**src/rtl/cu_mc.sv**
```systemverilog
// ---------------------------------------------------------------------------
// cu_mc : multi-cycle control unit for the mycpu datapath.
//
// Decodes the instruction register and drives the datapath, PC and memory/IO
// controls. Instruction fetch and data memory/IO access are handshaked. A
// resumable halt state and an iterating XXL loop state are provided.
//
// Opcode map (opcode = ins_in[IW-1 -: 7]):
//   000_xxxx  ALU register op, fs = opcode[3:0]
//   100_1100  LDI            100_0010  ADI
//   001_0000  LD             010_0000  ST
//   001_0001  IOR            010_0001  IOW
//   110_0000  BRZ            110_0001  BRN
//   111_0000  JMP            111_0001  HAL
//   111_0010  XXL            anything else : NOP
//
// Ports
//   clk, rst      clock (rising edge), synchronous active-high reset
//   ins_in        instruction register, {opcode, ..., dst, srcA, srcB}
//   ins_vld       instruction memory data valid (fetch handshake)
//   dmem_rdy      data memory/IO access complete
//   z_in, n_in    ALU zero / negative flags
//   resume_in     leave the halt state
//   il_out        instruction register load
//   ps_out        PC select: 00 hold, 01 +1, 10 +offset, 11 jump
//   rw_out        register file write
//   rs_out        register selects {0,dst,0,srcA,0,srcB}
//   mm_out        address mux select (1 = register operand)
//   md_out        write-back select: 00 ALU, 01 memory, 10 IO
//   mb_out        B operand = immediate
//   fs_out        ALU function
//   wen_out       memory write enable, active low
//   iom_out       IO space select
//   mreq_out      data memory/IO request
//   halted_out    high while halted
//   state_out     current FSM state (debug)
//
// Handshakes: a fetch completes in the INF cycle where ins_vld is high; a
// data access holds mreq_out and all its controls stable from the first MEM
// cycle until the cycle where dmem_rdy is high, and that cycle is the last.
// ---------------------------------------------------------------------------
module cu_mc #(
    parameter int IW     = 16,
    parameter int RA_W   = 3,
    parameter int XL_MAX = 255
) (
    input  logic                    clk,
    input  logic                    rst,
    input  logic [IW-1:0]           ins_in,
    input  logic                    ins_vld,
    input  logic                    dmem_rdy,
    input  logic                    z_in,
    input  logic                    n_in,
    input  logic                    resume_in,
    output logic                    il_out,
    output logic [1:0]              ps_out,
    output logic                    rw_out,
    output logic [3*(RA_W+1)-1:0]   rs_out,
    output logic                    mm_out,
    output logic [1:0]              md_out,
    output logic                    mb_out,
    output logic [3:0]              fs_out,
    output logic                    wen_out,
    output logic                    iom_out,
    output logic                    mreq_out,
    output logic                    halted_out,
    output logic [2:0]              state_out
);

    localparam int XW = (XL_MAX < 1) ? 1 : $clog2(XL_MAX + 1);
    localparam logic [XW-1:0] XL_MAX_C = XW'(XL_MAX);

    localparam logic [6:0] OP_LDI = 7'b1001100;
    localparam logic [6:0] OP_ADI = 7'b1000010;
    localparam logic [6:0] OP_LD  = 7'b0010000;
    localparam logic [6:0] OP_ST  = 7'b0100000;
    localparam logic [6:0] OP_IOR = 7'b0010001;
    localparam logic [6:0] OP_IOW = 7'b0100001;
    localparam logic [6:0] OP_BRZ = 7'b1100000;
    localparam logic [6:0] OP_BRN = 7'b1100001;
    localparam logic [6:0] OP_JMP = 7'b1110000;
    localparam logic [6:0] OP_HAL = 7'b1110001;
    localparam logic [6:0] OP_XXL = 7'b1110010;

    typedef enum logic [2:0] {
        S_RST = 3'd0,
        S_INF = 3'd1,
        S_EX0 = 3'd2,
        S_MEM = 3'd3,
        S_XL1 = 3'd4,
        S_HLT = 3'd5
    } state_t;

    state_t           r_state;
    state_t           w_next;
    logic [XW-1:0]    r_xl_cnt;

    // ------------------------------------------------------------------
    // Instruction decode
    // ------------------------------------------------------------------
    logic [6:0]              w_op;
    logic [RA_W-1:0]         w_dst;
    logic [RA_W-1:0]         w_sa;
    logic [RA_W-1:0]         w_sb;
    logic [3*(RA_W+1)-1:0]   w_rs;
    logic                    w_is_alu;
    logic                    w_is_imm;
    logic                    w_is_ld;
    logic                    w_is_st;
    logic                    w_is_ior;
    logic                    w_is_iow;
    logic                    w_is_mem;
    logic                    w_is_brz;
    logic                    w_is_brn;
    logic                    w_is_jmp;
    logic                    w_is_hal;
    logic                    w_is_xxl;
    logic                    w_xl_exit;

    assign w_op     = ins_in[IW-1 -: 7];
    assign w_dst    = ins_in[3*RA_W-1 -: RA_W];
    assign w_sa     = ins_in[2*RA_W-1 -: RA_W];
    assign w_sb     = ins_in[RA_W-1:0];
    assign w_rs     = {1'b0, w_dst, 1'b0, w_sa, 1'b0, w_sb};

    assign w_is_alu = (w_op[6:4] == 3'b000);
    assign w_is_imm = (w_op == OP_LDI) || (w_op == OP_ADI);
    assign w_is_ld  = (w_op == OP_LD);
    assign w_is_st  = (w_op == OP_ST);
    assign w_is_ior = (w_op == OP_IOR);
    assign w_is_iow = (w_op == OP_IOW);
    assign w_is_mem = w_is_ld || w_is_st || w_is_ior || w_is_iow;
    assign w_is_brz = (w_op == OP_BRZ);
    assign w_is_brn = (w_op == OP_BRN);
    assign w_is_jmp = (w_op == OP_JMP);
    assign w_is_hal = (w_op == OP_HAL);
    assign w_is_xxl = (w_op == OP_XXL);

    // The loop ends on a zero flag or once the iteration budget is spent.
    assign w_xl_exit = z_in || (r_xl_cnt == XL_MAX_C);

    // ------------------------------------------------------------------
    // State register and XL iteration counter
    // ------------------------------------------------------------------
    always_ff @(posedge clk) begin
        if (rst) begin
            r_state  <= S_RST;
            r_xl_cnt <= '0;
        end else begin
            r_state <= w_next;
            if (r_state == S_EX0 && w_is_xxl && !z_in) begin
                r_xl_cnt <= XW'(1);
            end else if (r_state == S_XL1 && !w_xl_exit) begin
                r_xl_cnt <= r_xl_cnt + XW'(1);
            end
        end
    end

    // ------------------------------------------------------------------
    // Next-state logic
    // ------------------------------------------------------------------
    always_comb begin
        w_next = r_state;
        case (r_state)
            S_RST: w_next = S_INF;
            S_INF: w_next = ins_vld ? S_EX0 : S_INF;
            S_EX0: begin
                if (w_is_mem)                 w_next = S_MEM;
                else if (w_is_hal)            w_next = S_HLT;
                else if (w_is_xxl && !z_in)   w_next = S_XL1;
                else                          w_next = S_INF;
            end
            S_MEM: w_next = dmem_rdy  ? S_INF : S_MEM;
            S_XL1: w_next = w_xl_exit ? S_INF : S_XL1;
            S_HLT: w_next = resume_in ? S_INF : S_HLT;
            default: w_next = S_RST;
        endcase
    end

    // ------------------------------------------------------------------
    // Output logic
    // ------------------------------------------------------------------
    always_comb begin
        il_out     = 1'b0;
        ps_out     = 2'b00;
        rw_out     = 1'b0;
        rs_out     = '0;
        mm_out     = 1'b0;
        md_out     = 2'b00;
        mb_out     = 1'b0;
        fs_out     = 4'b0000;
        wen_out    = 1'b1;
        iom_out    = 1'b0;
        mreq_out   = 1'b0;
        halted_out = 1'b0;

        case (r_state)
            S_INF: begin
                il_out = ins_vld;
            end

            S_EX0: begin
                rs_out = w_rs;
                if (w_is_alu || w_is_imm) begin
                    rw_out = 1'b1;
                    fs_out = w_op[3:0];
                    mb_out = w_is_imm;
                    ps_out = 2'b01;
                end else if (w_is_mem) begin
                    ps_out = 2'b00;
                end else if (w_is_brz) begin
                    ps_out = z_in ? 2'b10 : 2'b01;
                end else if (w_is_brn) begin
                    ps_out = n_in ? 2'b10 : 2'b01;
                end else if (w_is_jmp) begin
                    ps_out = 2'b11;
                end else if (w_is_hal) begin
                    ps_out = 2'b00;
                end else if (w_is_xxl) begin
                    // First XXL pass: register selects forced to zero.
                    rs_out = '0;
                    mm_out = 1'b1;
                    fs_out = 4'b1110;
                    ps_out = z_in ? 2'b01 : 2'b00;
                end else begin
                    // Unknown opcode behaves as a NOP.
                    ps_out = 2'b01;
                end
            end

            S_MEM: begin
                // Everything except the completion strobes depends only on
                // the held instruction, so controls stay stable while waiting.
                mreq_out = 1'b1;
                rs_out   = w_rs;
                iom_out  = w_is_ior || w_is_iow;
                if (w_is_ld)  md_out = 2'b01;
                if (w_is_ior) md_out = 2'b10;
                wen_out  = !(w_is_st || w_is_iow);
                if (dmem_rdy) begin
                    rw_out = w_is_ld || w_is_ior;
                    ps_out = 2'b01;
                end
            end

            S_XL1: begin
                mm_out = 1'b1;
                fs_out = 4'b1110;
                ps_out = w_xl_exit ? 2'b01 : 2'b00;
            end

            S_HLT: begin
                halted_out = 1'b1;
                // Resume steps past the HAL instruction.
                ps_out     = resume_in ? 2'b01 : 2'b00;
            end

            default: ;
        endcase
    end

    assign state_out = r_state;

endmodule

```
**config.mk**
```make
export PLATFORM = ihp-sg13g2
export DESIGN_NAME = cu_mc
export DESIGN_NICKNAME = d
export VERILOG_FILES = /design/src/rtl/cu_mc.sv
export SDC_FILE = /design/constraint.sdc
export NUM_CORES = 1
export LEC_CHECK = 0
export BUFFER_PORTS_ARGS = -buffer_cell sg13g2_buf_2
export CAP_MARGIN = 20
export CORE_MARGIN = 22
export CORE_UTILIZATION = 30
export DETAILED_ROUTE_END_ITERATION = 8
export PLACE_DENSITY = 0.55
export SYNTH_ARGS = -nofsm -noshare
export SYNTH_HDL_FRONTEND = slang
export SYNTH_SLANG_ARGS = --single-unit
```
**constraint.sdc**
```tcl
create_clock -name clk -period 1 [get_ports clk]
set_input_delay 0.05 -clock clk [delete_from_list [all_inputs] [get_ports clk]]
set_output_delay 0.05 -clock clk [all_outputs]
set_load 0.05 [all_outputs]
```
==> run metrics <==
Yosys cell types=31; RSZ-0062 raised after global routing=yes; Seq cells post-synth=11; nets=289; CTS tree=built; H-tree depth=1; CP required=1.04 ns; drt via density=5.39; Routed WL=6090 um; maximum clock rate=892 MHz; # rows=21; Place WS=-0.0124 ns; Port Buffers=50; DR iter-0 viols=33; Congestion Overflow GR=0; number of global-route vias before repair=about 1500; Buf/Inv on CP=4; CTS buffer count=3; Die Wd=125 um; worst relative slew slack=90.4%; hold_ws=roughly 0.021 ns; Synth top area share=27.1%; Area growth, synth to finish=66.7%; Warnings, synthesis=1; drt wl/cell=23.0 um; CP Capture Type=flop; Final WS setup=-0.121 ns; Final Hold Viols=0; DRC viols=0; Yosys top cell by area=dfrbpq_1; endpoints failing setup=31; antenna fix cells=0; via count=1428; Power Dens Cells=around 330 mW/mm^2; Filler cells=414; # Taps=0; crit path kind=reg -> reg; crit path DAT=about 1.2 ns; number of top-level pins=54; Avg Inst Size Synth=between 10 and 15 sq um; post-synthesis sequential area ratio=27.1%; Core ar.=between 0.006 and 0.007 sq mm; CP Cell Sequence=buf_2 > buf_8 > buf_8 > nor2_2 > and3_2 > buf_2 > a21oi_2 > nor4_2; Final Critical Period=1.12 ns; family with the most delay on the worst path=simple AND/OR/NAND/NOR gates; Hold Crit Class=in -> reg; 1st-pass router iterations=4; Max Slew Vio Count=0; Final Util=51.4%; max-fanout violation count=0; clk sinks=11; CTS Hold Bufs=0; Clock Path Buffers=2; Clock Latency Late Sink=0.17 ns; number of max-cap violations=0; Placer Congestion=0.560; clock-pin slew on the worst setup and hold paths=around 0.04 ns; Chip Height=approximately 130 um; Synth area leaders=dfrbpq_1, and2_1, a21oi_1, and4_1, o21ai_1; VDD IR-drop max=2.14 mV; Synth top cells by count=and2_1, a21oi_1, dfrbpq_1, inv_1, nor2_1; Worst path slowest cell=dfrbpq_2; placed cell area=approximately 0.0027 sq mm; die area=0.0157 sq mm; Post-DP HPWL=between 4000 and 5000 um; root buf cell=buf_4; share of cells above drive strength 1=a little under two fifths; cell area after synthesis=around 0.002 sq mm; outcome=complete, but fails checks; primary flip-flop cell chosen by synthesis mapping=dfrbpq_1; count leader, synth=and2_1; Slowest Stage Delay on Critical Path=0.21 ns; first-pass GRT wire length=9190 um; GRT Overall Usage=5.21%; initial antenna violation count=0; startpoint types=flop; Initial Util=a little under a third; fin crit share=112%; worst slew pin tran=0.241 ns; CP max FO=6; final setup skew=around 0.0012 ns; cells after synthesis=153; ANT nets after route=0; Cell Count Post-Placement=239; Leak Pwr=approximately 220 nW; Non-Filler Instances=265; failing checks=setup timing; design area=~0.0033 sq mm; largest net degree at the start of global routing=9
layout make-up:
type | count | area, sq um | share of cell area, %
clock buffers | 3 | 43.5 | 1.32
clock inverters | 1 | 5.44 | 0.164
inverters | 11 | 74.4 | 2.25
multi-input cells | 121 | 1340 | 40.4
flip-flops and latches | 11 | 544 | 16.4
tie cells | 14 | 102 | 3.07
repair buffers | 104 | 1200 | 36.3
layer usage:
metal | vias to the layer above | global-route usage, % | wire [um]
Metal1 | 769 | - | -
Metal2 | 639 | 13.4 | 3470
Metal3 | 20 | 8.11 | 2510
Metal4 | 0 | 0 | 108
Metal5 | - | 0 | 0
power breakdown:
part           internal (mW)  switching (mW)
clock                  0.113          0.0994
sequential             0.600         0.00438
combinational          0.119           0.149
cells by family (layout without fill, tap and decap cells):
logic type / after synthesis / after routing / share of synthesized area (%)
AOI/OAI and AO/OA: 36 / 36 / 19.2
xor gates and xnor gates: 1 / 1 / 0.731
buffers and inverters: 19 / 119 / 8.77
DFF: 11 / 11 / 27.1
muxes: 2 / 2 / 1.83
other: 2 / 14 / 0.731
and+or+nand+nor: 82 / 82 / 41.6
flip-flops by register name, summed over array words and instances, names as in the netlist:
name       flops
state_out      3
r_xl_cnt       8
placed cells by master, fill, tap and decap left out, types with 7 or more instances in the layout:
master | synthesis | final
tiehi | 1 | 11
and2_1 | 18 | 13
buf_4 | 1 | 9
a21oi_1 | 12 | 9
buf_2 | 0 | 43
buf_8 | 3 | 20
nand2_1 | 8 | 8
inv_1 | 11 | 10
dfrbpq_1 | 11 | 8
nand3_1 | 7 | 7
o21ai_1 | 9 | 9
buf_1 | 4 | 35
per-stage QoR:
step	TNS (ns)	power, mW
global placement	-0.0172	0.819
global route	-4.30	1.12
floorplan	-1.30	0.733
finish	-2.35	1.09
detailed placement	-0.0186	0.819
CTS	-2.13	1.06
path summary, 6_finish.rpt:
path | endpoint | cells past startpoint | from | slack (ns)
max | r_xl_cnt[6]$_SDFFE_PP0P_ | 8 | state_out[0]$_SDFF_PP0_ | -0.12
min reg2reg | r_xl_cnt[7]$_SDFFE_PP0P_ | 2 | r_xl_cnt[7]$_SDFFE_PP0P_ | 0.34
min | r_xl_cnt[5]$_SDFFE_PP0P_ | 2 | rst | 0.02
max reg2reg | r_xl_cnt[6]$_SDFFE_PP0P_ | 8 | state_out[0]$_SDFF_PP0_ | -0.12
what timing repair did:
item,CTS,global route
setup buffers,8,14
pin swaps,19,26
cloned,0,0
endpoints found under the setup margin,24,33
gates resized for setup,46,24
Power figures use the tool's default switching activity.
